<file path="src/rtl/piso_shift_tx.sv">
// Parallel-in serial-out transmitter: valid/ready word load, one bit per clock on sout,
// sout_valid qualifier and a one-cycle done pulse, with gapless back-to-back reload.
module piso_shift_tx #(
    parameter int WIDTH     = 8,
    parameter bit MSB_FIRST = 1'b1
) (
    input  logic             clk,
    input  logic             resetn,
    input  logic             load_valid,
    input  logic [WIDTH-1:0] load_data,
    output logic             load_ready,
    output logic             sout,
    output logic             sout_valid,
    output logic             done
);

    localparam int CNT_W = $clog2(WIDTH);
    localparam logic [CNT_W-1:0] LAST_BIT = CNT_W'(WIDTH - 1);

    typedef enum logic {
        IDLE,
        SHIFT
    } state_t;

    state_t           state_q;
    logic [WIDTH-1:0] shreg_q;
    logic [WIDTH-1:0] shreg_d;
    logic [CNT_W-1:0] cnt_q;
    logic             done_q;
    logic             last_bit;
    logic             accept;

    assign last_bit   = (state_q == SHIFT) && (cnt_q == LAST_BIT);
    // Ready during the last bit lets the next word follow with no idle gap.
    assign load_ready = (state_q == IDLE) || last_bit;
    assign accept     = load_valid && load_ready;

    // Zero fill leaves the register clear once a word has been fully shifted out.
    assign shreg_d = MSB_FIRST ? {shreg_q[WIDTH-2:0], 1'b0}
                               : {1'b0, shreg_q[WIDTH-1:1]};

    // NOTE: reset is in the sensitivity list so assertion clears the frame without waiting for clk.
    always_ff @(posedge clk or negedge resetn) begin
        if (!resetn) begin
            state_q <= IDLE;
            shreg_q <= '0;
            cnt_q   <= '0;
            done_q  <= 1'b0;
        end else begin
            // NOTE: non-blocking assignments so every register samples the pre-edge values.
            done_q <= last_bit;
            if (accept) begin
                shreg_q <= load_data;
                cnt_q   <= '0;
                state_q <= SHIFT;
            end else if (state_q == SHIFT) begin
                shreg_q <= shreg_d;
                if (last_bit) begin
                    cnt_q   <= '0;
                    state_q <= IDLE;
                end else begin
                    cnt_q <= cnt_q + CNT_W'(1);
                end
            end
        end
    end

    assign sout_valid = (state_q == SHIFT);
    assign sout       = sout_valid & (MSB_FIRST ? shreg_q[WIDTH-1] : shreg_q[0]);
    assign done       = done_q;

endmodule

</file>
<file path="config.mk">
export PLATFORM = ihp-sg13g2
export DESIGN_NAME = piso_shift_tx
export DESIGN_NICKNAME = d
export VERILOG_FILES = /design/src/rtl/piso_shift_tx.sv
export SDC_FILE = /design/constraint.sdc
export NUM_CORES = 1
export LEC_CHECK = 0
export BUFFER_PORTS_ARGS = -buffer_cell sg13g2_buf_2
export CAP_MARGIN = 40
export CORE_AREA = 25 25 88 91
export CTS_BUF_LIST = sg13g2_buf_8 sg13g2_buf_16
export DETAILED_ROUTE_END_ITERATION = 6
export DIE_AREA = 0 0 113 116
export SETUP_SLACK_MARGIN = 0.1
export SYNTH_ARGS = -nofsm -noshare
export SYNTH_HDL_FRONTEND = slang
export SYNTH_SLANG_ARGS = --single-unit
</file>
<file path="constraint.sdc">
create_clock -name clk -period 1.38 [get_ports clk]
set_input_delay 0.069 -clock clk [delete_from_list [all_inputs] [get_ports clk]]
set_output_delay 0.069 -clock clk [all_outputs]
set_load 0.005 [all_outputs]
</file>
[Yosys cells after proc, flatten, opt, wreduce, memory -nomap -nowiden]
Index checks and enable logic that the tools add are counted.
Operators by class
  add/sub/neg operators: 1
  equality and inequality tests: 1
  multiplexer cells: 8
  bitwise operators: 2
  reductions and logical operators: 4
Operators by type and width (number)
  two-way mux 8 bit: 2
  two-way mux 3 bit: 3
  adder 3 x 1 -> 3 bit (second input constant): 1
  == test 3 bit (second input constant): 1
  two-way mux 1 bit: 3
  logical AND 1 bit: 2
  nonzero test 2 bit: 1
  bitwise AND 1 bit: 1
  logical OR 1 bit: 1
  inverter 1 bit: 1
Storage, ports and cells
  bits in registers: 13
  input port bits: 11
  output and inout bits: 4
  word-level logic and storage cells: 20

[Logic depth before layout (Yosys ltp)]
Gate-level depths: netlist of run 1.
  word-level depth: 5
  gate-level depth with buffers: 4
  gate-level depth less buffers: 3

[Worst setup path after synthesis of run 1]
OpenSTA, ideal clock, no wires.
  path kind: reg2reg
  from: register cnt_q[0]
  to: register shreg_q[1]
  library setup time: 0.122 ns
  arrival: 0.639 ns
  path slack: 0.619 ns
  cell stages (with the launch flop): 5
  path buffers: 1
  clock period less this slack: 0.761 ns
  cell sequence: dfrbpq_1 and4_1 buf_8 nand2b_2 o21ai_1
Between the ends
  longest elaborated chain between the ends: 5
  elaborated cells between the ends (all ways): 6
  those cells by class: eq/ne (1); mux (1); reduce/logical (4)
RTL lines
  start, declared: RTL line 28  | logic [CNT_W-1:0] cnt_q;
  start signal, assigned: RTL line 62  | cnt_q <= cnt_q + CNT_W'(1);
  == test 3 bit *: RTL line 33  | assign last_bit = (state_q == SHIFT) && (cnt_q == LAST_BIT);
  logical AND 1 bit *: RTL line 33
  logical OR 1 bit *: RTL line 35  | assign load_ready = (state_q == IDLE) || last_bit;
  logical AND 1 bit *: RTL line 36  | assign accept = load_valid && load_ready;
  two-way mux 8 bit or nonzero test 2 bit (tied branches)
  end signal, assigned: RTL line 53  | shreg_q <= load_data;
  end signal, assigned: RTL line 57  | shreg_q <= shreg_d;
  end, declared: RTL line 26  | logic [WIDTH-1:0] shreg_q;
Mark *: on every way between the ends. The rest lies on a longest branch, timed or not.
A chain may end at the register's enable or synchronous reset.

[Worst setup path in the final report of run 1]
Ends and elaborated chain as after synthesis.

==> flow_results.org, run 1 <==
** Outcome
- The flow ran to the end, and the final reports show no timing, DRC or antenna violations.

** STA
- Post-route clock skew :: 2.834 ps
- For the final routed database, the setup TNS stands at 0 ps.
- Final hold violation count :: 0
- Transition time of the tightest slew-check pin :: 208.7 ps
- The max-fanout violation count is 0.
- Worst rel slew slack :: 91.68%
- Final worst path period need :: 951.4 ps
- After layout, the worst path uses 68.94% of the clock period.
- Timing would allow up to 1051 MHz.
- RSZ-0062 raised after global routing :: false
- Setup violations remaining at the end of the flow were counted as 0.
- Max-slew violations :: 0

** Global routing
- Initial antenna violation count :: 0
- Entering global routing, the biggest net connects 9 pins.
- The via count of the first global-routing pass came to 503.
- For this run the aggregate overflow at the end of global routing stands at 0.
- GR Util Metal4 :: 0%
- Wire length of the first global-routing pass :: 3297 microns
- GRT Metal3 Usage :: 3.415%
- Metal2 track utilization from global routing :: 6.435%
- Global routing consumed, over all layers together, 2.387% of the routing resources.
- In this run the most used layer during global routing was Metal2.

** Worst setup path
- The worst setup path is captured at a flip-flop.
- Reg-to-reg critical path endpoint :: shreg_q[1]
- WP data arrival :: 960 ps
- The critical path goes through and4_1 -> buf_1 -> nand2b_2 -> o21ai_1.
- The startpoint identified for the worst register-to-register timing path is cnt_q[0].
- STA classifies the critical path startpoint as a flip-flop.
- Crit path launch :: cnt_q[0]
- The worst register-to-register path has a setup slack of 430 ps.
- The critical path is of the reg2reg type.
- The largest individual stage delay along the critical path comes from the cell dfrbpq_1.
- Slowest cell delay on critical path :: 230 ps
- Data required, critical path :: 1390 ps
- Of all nets on the critical path, the largest fanout is 8.
- For the worst flop-to-flop path, the logic depth is 4.

** Drt
- The pre-antenna-repair detailed-routing pass consisted of 4 iterations.
- Wires add up to 2084 microns.
- After detailed routing, the average wire length per cell comes to 24.23 microns.
- After detailed routing, the number of vias per cell comes to 6.140.
- Antenna Violating Nets Remaining :: 0
- The final route contains 528 vias.
- Detailed router's first-iteration violation count :: 31
- Remaining DRCs :: 0

** Layout
- The repair_antennas step left the layout with diodes totalling 0.
- Cells with a size suffix above 1 make up 22.09% of the layout.
- Compared with the post-synthesis result, the final layout area differs by 15.11%.
- Non-filler instance count after layout :: 86
- Net total in the final layout :: 98

** Clock tree
- PostCTS Resize Cnt :: 0
- Clock network latency to the later pin of the worst-skew pair :: 130 ps
- CTS tree :: done
- Total clock buffers created by CTS :: 3
- Clock tree synthesis selected as its root buffer the cell buf_8.
- Clock-pin slew was measured on the worst setup and hold paths at 30 ps.
- The clock passes through at most 2 buffers.
- Hold repair after CTS inserted 0 buffers.
- Depth of the CTS H-tree :: 1
- Buffers added to address setup during post-CTS repair amount to 0.
- Number of clock sinks :: 13

** Power
- Max VDD drop :: 4.423 mV
- Cell area power density :: 900.6 nW/um^2
- For this design the static power due to leakage is 170.8 nW.
- PnR Total Power :: 1.245 mW

** Floorplanning
- Y dimension of the die :: 116 microns
- The die covers 13110 sq um.
- Once the floorplan was initialized, standard cells occupied 29.95% of the core.
- Tap cells :: 0
- Cell Rows :: 17
- The die is 113 microns wide.
- In this run the standard cell core region covers 4010 sq um.
- Number of placed I/O pins :: 15

** Synthesis
- Of the post-synthesis cell area, the dominant cell type holds 53.03%.
- Post-Synthesis Cells :: 67
- Post-synth cell types :: 18
- Post-synth top area cell :: dfrbpq_1
- Average footprint of a synthesized cell :: 17.93 sq um
- Syn_nets :: 78
- Sequential area share after synthesis :: 53.03%
- Counting flops and latches in the post-synthesis netlist gives 13.
- Largest cells by area after synthesis :: dfrbpq_1 53%, mux2_1 11%, o21ai_1 8.3%
- Post-synthesis cell area :: 1201 sq um
- For this run, the number of Yosys warnings is 1.

** Placed design
- During placement, the flow inserted port buffers numbering 14.
- Including well taps, the total number of placed cells is 82.
- The congestion estimate from routability-driven global placement came to 0.4848.
- Dpl hpwl :: 1708 microns

** Run
- Max capacitance violation total :: 0

** Hold path
- For hold timing, the worst endpoint is shreg_q[0].
- Hold Crit Class :: in2reg
- Number of cells on the worst hold path :: 3
- Hold wc startpoint :: load_data[0]
-- per-stage QoR --
step / util (%) / setup WS [ps] / hold slack [ps] / cell area [sq um]
after floorplan: - / 619.0 / 164.6 / 1201
after global placement: 32.58 / 473.1 / 258.9 / 1306
after detailed placement: 32.58 / 439.2 / 244.7 / 1306
after CTS: 34.48 / 424.9 / 119.0 / 1383
after global routing: 34.48 / 355.3 / 146.7 / 1383
final: 34.48 / 428.6 / 119.8 / 1383
-- state kept, by name (all words and copies together) (netlist names) --
| register | cells |
|---|---|
| shreg_q | 8 |
| sout_valid | 1 |
| done | 1 |
| cnt_q | 3 |
-- cell usage after synthesis --
library cell and count:
dfrbpq_1 13, nor2b_1 2, o21ai_1 11, buf_4 2
mux2_1 7, nor2_1 2, buf_8 1, a21oi_1 2
a21o_1 1, nand2b_1 1, inv_1 9, nand3_1 1
nand2b_2 1, and4_1 1, nand4_1 1, and2_1 1
nand2_1 4, a22oi_1 7
-- worst max-delay path: cells and delay by family, from the launching register on --
family          cells  cell delay [ps]
simple gates        2              370
buf+inv             1              160
compound gates      1               70
flops               1              230
-- placed cells by master (no fill, tap or decap), types with 2 or more instances in the layout --
cell type / netlist / layout
buf_2: 0 / 15
dfrbpq_1: 13 / 13
o21ai_1: 11 / 11
inv_1: 9 / 10
mux2_1: 7 / 7
a22oi_1: 7 / 7
nand2_1: 4 / 4
buf_8: 1 / 3
buf_1: 0 / 3
nor2_1: 2 / 2
a21oi_1: 2 / 2
nor2b_1: 2 / 2
-- cell type report --
type                            count  area [sq um]
Clock buffer                        3         70.76
Clock inverter                      1         5.443
Fill cell                         266          2627
Inverter                            9         48.99
Multi-Input combinational cell     42         462.7
Sequential cell                    13         636.9
Timing Repair Buffer               18         157.9
-- worst max-delay path by stage --
stage          slack [ps]          to
4_1_cts               420  shreg_q[1]
3_5_place_dp          440  shreg_q[1]
6_report              430  shreg_q[1]
3_3_place_gp          470  shreg_q[7]
5_1_grt               360  shreg_q[1]
2_1_floorplan         620  shreg_q[1]
-- routing by layer --
layer	share of wire, %	vias to the layer above	wire length (microns)
Metal1	-	282	-
Metal2	58	235	1209
Metal3	40	11	839
Metal4	1.7	0	35
Metal5	0	-	0
-- power breakdown --
part	internal [mW]	switching (mW)	total (mW)
clock	0.162	0.0866	0.249
sequential	0.688	0.0574	0.745
combinational	0.122	0.129	0.251
-- cell families after synthesis --
kind of cell	Yosys count	synth area share, %
AND/OR/NAND/NOR	14	10.73
AO/OA/AOI/OAI	21	17.20
flip-flops	13	53.03
buffers and inverters	12	8.461
multiplexers	7	10.58
Note: power is estimated with default switching activity, not from simulation.
==> inputs of run 2 (changes only) <==
Clock period 1.38 ns to 0.93 ns, I/O delays scaled along.
==> run 2 against run 1 <==
  * Power increased by 54%
  * Fmax grew 23%
  * Final area up 4.9%
  * Final cell count grew 7.0%
  * Sequential cell count stayed put
  * Critical path depth stayed put
  * Non-clock buffer count up 6
  * Critical path type unchanged
  * Critical endpoint unchanged
==> flow_results.org, run 2 (synthesis results as in run 1) <==
** Layout
- In the final layout, the share of cells above drive strength 1 is 26.09%.
- After filler insertion, the fill cell instance count of the layout stands at 268.
- Area of combinational cells with multiple inputs :: 464.5 sq um
- Max reg flops :: 8
- The register with the most flip-flops in the final layout is shreg_q.
- After the last flow step, the layout net total stands at 104.
- Number of antenna cells inserted :: 0
- After the flow finishes, the layout carries non-filler instances totaling 92.
- Largest registers ranked by flip-flop count :: shreg_q: 8 flops, cnt_q: 3 flops
- Flip-flop and latch area :: 640.5 sq um
- From synthesis to final layout, the design area changed by 20.70%.
- Most frequent cells in the layout :: 16 x buf_2, 11 x o21ai_1, 11 x dfrbpq_1
- Most frequent standard cell in the layout excluding fill and tap cells :: buf_2

** Floorplanning
- Tap cells :: 0
- Number of placed I/O pins :: 15
- Die area :: 13110 sq um
- Initial core utilization :: 29.95%
- Die X-Extent :: 113 microns
- The total area inside the core boundary comes to 4010 sq um.
- The floorplan has 17 rows.
- Y dimension of the die :: 116 microns

** Drt
- First-pass iteration count of the detailed router :: 4
- For this block, wires on Metal2 add up to 1272 microns.
- Detailed router's first-iteration violation count :: 45
- After detailed routing, the number of remaining DRC violations is 0.
- After detailed routing, the average wire length per cell comes to 23.99 microns.
- Antenna Violating Nets Remaining :: 0
- Wire segments on Metal3 add up to 881 microns in the final route.
- Metal4 WL post-DR :: 53 microns
- Vias :: 538
- Detailed-route wire length :: 2207 microns
- Using the TritonRoute via totals, the vias-per-cell ratio works out to 5.848.

** Global routing
- The number of antenna violations at the first check in global routing came to 0.
- In the global route stage, overall resource usage came out at 2.372%.
- The first global-routing pass estimated 3175 microns of wire.
- The via count of the first global-routing pass came to 490.
- For this run the aggregate overflow at the end of global routing stands at 0.
- Entering global routing, the biggest net connects 9 pins.

** Clock tree
- After clock tree synthesis, the flow added hold-fix buffers numbering 0.
- Clock root buffer :: buf_8
- Max clock buf depth :: 2
- The tree built by TritonCTS fans out to 13 sinks.
- Total clock buffers created by CTS :: 3
- TritonCTS built the clock tree.
- Clock-pin slew was measured on the worst setup and hold paths at 30 ps.
- CTS built an H-tree with a depth of 1.
- The clock reaches the later pin of the worst-skew pair after 130 ps.

** STA
- Hold_ws :: 109.1 ps
- The worst path in the final design needs a cycle of 771.4 ps, including I/O delays and setup.
- At the pin with the least slew margin, the transition time is 144.7 ps.
- Max-slew violations :: 0
- After routing, the total negative slack on setup checks comes to 0 ps.
- The worst pin sits at a relative slew slack of 94.23%.
- Peak Freq :: 1296 MHz
- Post-route clock period utilization :: 82.95%
- Post-route clock skew :: 0.3800 ps
- Count of final setup violators :: 0
- Once routing completed, OpenROAD measured the worst setup slack at 158.6 ps.
- Pins over their fanout limit :: 0
- The count of final hold-check violations is 0.
- Setup repair after global routing left no endpoint under its margin.

** Worst setup path
- Crit path launch type :: flip-flop
- Start of the worst register-to-register path :: cnt_q[2]
- STA puts the critical path data required time at 930 ps.
- The worst setup path is captured at a flip-flop.
- The setup path with the least slack is of type reg2reg.
- WP data arrival :: 770 ps
- Along the worst path, the maximum fanout reaches 5.
- Crit path launch :: cnt_q[2]

** Power
- The completed layout was analyzed and its total power is 1.923 mW.
- Dividing total power by cell area gives a power density of 1326 nW/um^2.
- Summed over all cells, the static leakage comes to 167.2 nW.
- VDD sags by at most 3.548 mV.

** Outcome
- Run status :: finished clean

** Hold path
- The min-delay analysis places its worst path in the category in2reg.
- Hold wc startpoint :: load_data[0]

** Placed design
- Prior to clock tree synthesis, the placed netlist has a worst setup slack of 94.41 ps.
- Dpl hpwl :: 1626 microns
- Port buffering added 14 buffers.
- Post-placement cell count :: 84
- Routability-driven placement finished with a final weighted congestion of 0.4848.

** Run
- Max capacitance violation total :: 0
[run 2: cell types whose count changed in the layout (fill, tap and decap cells not counted), sizes merged]
cell	delta
buf	+6
[run 2: per-layer routing]
metal | share of wire [%] | vias up | global-route usage, %
Metal1 | - | 293 | -
Metal4 | 2.4 | 0 | 0
Metal5 | 0 | - | 0
Metal2 | 58 | 233 | 6.505
Metal3 | 40 | 12 | 3.303
[run 2: worst paths after layout]
check                              to  slack, ps  cells after the start
max                        shreg_q[1]        160                      4
min                        shreg_q[0]        110                      3
max reg2reg                shreg_q[1]        160                      4
min reg2reg                shreg_q[7]        300                      2
max in group asynchronous  sout_valid        590                      2
min in group asynchronous  shreg_q[1]        160                      1
[run 2: critical path: stages (launching register included)]
cell	delay (ps)
dfrbpq_2	190
and4_2	230
buf_1	100
a22oi_1	70
o21ai_1	50
[run 2: through the flow]
| stage | area (sq um) | util [%] |
|---|---|---|
| floorplan | 1201 | - |
| global placement | 1325 | 33.03 |
| detailed placement | 1325 | 33.03 |
| CTS | 1403 | 34.98 |
| global route | 1450 | 36.15 |
| finish | 1450 | 36.15 |
[run 2: timing repair]
item	4_1_cts	5_1_grt
pin swaps	0	2
endpoints found under the setup margin	2	8
resized for setup	1	3
gates cloned	0	0
setup buffers	0	4
[run 2: layout make-up]
type                    instances  share of cell area [%]
flip-flops and latches         13                   44.18
multi-input cells              42                   32.04
repair buffers                 24                   15.14
clock buffers                   3                   4.881
inverters                       9                   3.379
clock inverters                 1                  0.3755
[run 2: power breakdown]
group | switching [mW] | internal (mW) | total, mW
clock network | 0.143 | 0.241 | 0.384
registers | 0.0672 | 1.03 | 1.09
logic | 0.227 | 0.216 | 0.444
==> inputs of run 3 (changes only) <==
Settings changed: ABC_AREA from default to 1.
Clock period 0.93 ns to 0.8 ns, I/O delays scaled along.
==> run 3 against run 2 <==
  * Sequential cell count is the same
  * Non-clock buffer count grew 7
  * Combinational power grew 79%
  * Clock skew grew 1.9 ps
  * Critical path depth grew 1
  * Global-route usage grew 0.41 points
  * Routed wire length grew 5.9%
  * Power grew 33%
  * Clock power grew 14%
  * Via count grew 3.0%
  * Largest cell class unchanged
  * Highest routed layer unchanged
==> flow_results.org, run 3 <==
** Floorplanning
- Initial core utilization :: 27.69%
- Die area :: 13110 sq um
- The die is 116 microns tall.
- Number of placed I/O pins :: 15
- Area of the core region :: 4010 sq um
- Cell Rows :: 17
- From left edge to right edge, the die measures 113 microns.
- Tap insertion was completed with 0 tapcells.

** Layout
- Area added between synthesis and finish :: 31.37%
- 0 antenna diodes ended up in the layout.
- Fraction of layout cells with a size suffix above 1 :: 33.33%
- Register containing the most flip-flops in the final layout :: shreg_q
- At the end of the flow, the number of nets in the layout was 111.
- Summing all multi-input logic gate instances after layout gives 408.2 sq um.
- The largest registers in the layout are shreg_q: 8 flops, cnt_q: 3 flops.
- Finished Cell Area :: 1459 sq um
- Filler cells :: 261
- Max reg flops :: 8
- Flip-flop and latch area :: 644.1 sq um
- The top cell types in the final layout, fill and taps aside, are 16 x nand3_1, 16 x nand2_1, 15 x buf_2.

** Worst setup path
- Data required, critical path :: 810 ps
- Along the worst path, the maximum fanout reaches 6.
- Start of the worst register-to-register path :: cnt_q[1]
- The number of cells on the worst reg-to-reg path is 5.
- Cell type of the slowest stage on the worst timing path :: dfrbpq_2
- Startpoint-to-endpoint class of the critical path :: reg2reg
- STA classifies the critical path endpoint as a flip-flop.
- The worst setup path is launched from a flip-flop.
- Traced cell by cell, the critical path runs through nand3_1 -> nand2_2 -> buf_8 -> nand3_1 -> nand3_1.
- Most common cell on crit path :: nand3_1
- Reg-to-reg critical path endpoint :: shreg_q[1]
- R2r setup slk :: 40 ps
- For this run, the slowest stage of the critical path takes 200 ps.
- STA puts the critical path data arrival time at 770 ps.

** Power
- Cell area power density :: 1758 nW/um^2
- VDD sags by at most 20.31 mV.
- The design draws 2.564 mW.
- The analysis attributes to cell leakage a power of 168.1 nW.

** Synthesis
- Averaged over all synthesized cells, the footprint is 16.82 sq um.
- Of all cell types, the one taking the most synthesized area is dfrbpq_1.
- Ys flop type :: dfrbpq_1
- Summing the sequential cell areas from Yosys gives 57.35% of the chip area.
- When the netlist entered floorplanning its net count stood at 77.
- Post-Synthesis Cells :: 66
- Flip-flop and latch count after synthesis :: 13
- For this run, the number of Yosys warnings is 1.
- The number of different library cells used by synthesis comes to 14.
- In this run the biggest area consumer among cell types represents 57.35% of the synthesized area.
- The synthesized netlist occupies a cell area of 1110 sq um.
- Ranked by instance count, the synthesized netlist is headed by 16 x nand2_1, 16 x nand3_1, 13 x dfrbpq_1.
- Yosys attributes the largest share of cell area to dfrbpq_1 57%, nand3_1 13%, nand2_1 10%.

** Global routing
- Wire length of the first global-routing pass :: 3902 microns
- Via count of the first global-routing pass :: 591
- Initial antenna violation count :: 0
- Grt ovf :: 0
- Pin count of the biggest net entering global routing :: 9
- Overall track demand over capacity in global routing :: 2.787%

** STA
- The max-fanout violation count came to 0.
- Post-route clock skew :: 2.233 ps
- The final critical path takes up 95.00% of the cycle.
- Setup repair after global routing could not meet its margin everywhere.
- Peak Freq :: 1316 MHz
- Counting I/O delays and the setup requirement, the final critical path takes 760.0 ps.
- Worst rel slew slack :: 92.28%
- Transition time of the tightest slew-check pin :: 193.6 ps
- Max-slew violations :: 0
- Count of final setup violators :: 0
- Across all setup checks in the final design, the least slack found is 39.99 ps.
- The count of final hold-check violations came to 0.
- Summed over all failing endpoints, the final setup total negative slack is 0 ps.
- Final hold analysis gives a worst-case slack of 95.91 ps.

** Clock tree
- Number of clock sinks :: 13
- Total clock buffers created by CTS :: 3
- TritonCTS built the clock tree.
- The cell sitting at the root of the clock tree is a buf_8.
- Clock-pin slew was measured on the worst setup and hold paths at 30 ps.
- The later pin in the worst-skew pair is clocked with a latency of 130 ps.
- Depth of the CTS H-tree :: 1
- Max clock buf depth :: 2

** Placed design
- Dpl hpwl :: 1714 microns
- Dpl ws :: 17.34 ps
- Post-placement cell area :: 1252 sq um
- Buffers placed on the I/O ports in this run total 14.
- Final Wtd Congestion :: 0.4731

** Drt
- For this block, the initial DRC count from the detailed router was 56.
- Vias :: 554
- Detailed-route wire length :: 2337 microns
- For this run, design rule violations remaining after detail routing come to 0.
- Using the TritonRoute via totals, the vias-per-cell ratio works out to 5.596.
- Dividing the detail-routed wire length by the instance count gives 23.61 microns.
- First-pass iteration count of the detailed router :: 4
- Antenna Violating Nets Remaining :: 0

** Outcome
- The flow ran to the end, and the final reports show no timing, DRC or antenna violations.

** Hold path
- The startpoint identified for the worst hold timing path is load_data[0].
- Number of cells on the worst hold path :: 3
- Hold Crit Class :: in2reg
- Worst min-delay path endpoint :: shreg_q[0]

** Run
- The tool flagged a number of max-cap violations equal to 0.
-- run 3: changes by cell type after synthesis, moves of 2 or more --
cell and delta:
buf_4 -2, o21ai_1 -10, mux2_1 -7, nand3_1 +15, nor2b_1 -2, a22oi_1 -6
nand2_1 +12, nand2_2 +2, inv_1 -4
-- run 3: what timing repair did --
| action | CTS | global route |
|---|---|---|
| hold endpoints to repair | 0 | 0 |
| pin swaps | 8 | 8 |
| setup buffers | 7 | 2 |
| endpoints found under the setup margin | 10 | 14 |
| hold buffers | 0 | 0 |
| resized for setup | 8 | 4 |
-- run 3: metal layers --
layer	GRT usage [%]	wire length [microns]
Metal5	0	0
Metal4	0	63
Metal3	3.667	886
Metal2	7.911	1388
-- run 3: cell families after synthesis --
group           after synthesis  synth area share [%]
buf+inv                       7                 6.700
simple gates                 40                 30.39
compound gates                6                 5.552
flops                        13                 57.35
-- run 3: power by group --
group / switching [mW] / internal (mW)
clock network: 0.155 / 0.280
logic: 0.362 / 0.433
registers: 0.0951 / 1.24
total: 0.612 / 1.95
-- run 3: stage by stage --
step / std cells / utilization [%]
2_1_floorplan: 66 / -
3_3_place_gp: 86 / 31.22
3_5_place_dp: 86 / 31.22
4_1_cts: 97 / 35.70
5_1_grt: 99 / 36.38
6_report: 99 / 36.38
-- run 3: worst max-delay path, delay by kind of cell (launching register included) --
kind / cells / cell delay [ps]
buffers and inverters: 1 / 90
DFF: 1 / 200
and+or+nand+nor: 4 / 350
-- run 3: worst max path at each step --
| stage | cells past startpoint | endpoint | startpoint | slack (ps) |
|---|---|---|---|---|
| after global routing | 5 | shreg_q[1] | cnt_q[1] | -20 |
| after detailed placement | 5 | shreg_q[7] | cnt_q[0] | 20 |
| after global placement | 5 | shreg_q[3] | cnt_q[2] | 50 |
| after floorplan | 5 | shreg_q[0] | cnt_q[0] | 110 |
| after CTS | 6 | done | cnt_q[1] | 60 |
| final | 5 | shreg_q[1] | cnt_q[1] | 40 |
-- run 3: final cells by class --
type                            count  area share, %
Sequential cell                    13          44.15
Multi-Input combinational cell     46          27.99
Timing Repair Buffer               31          20.65
Clock buffer                        3          4.851
Inverter                            5          1.990
Clock inverter                      1         0.3731
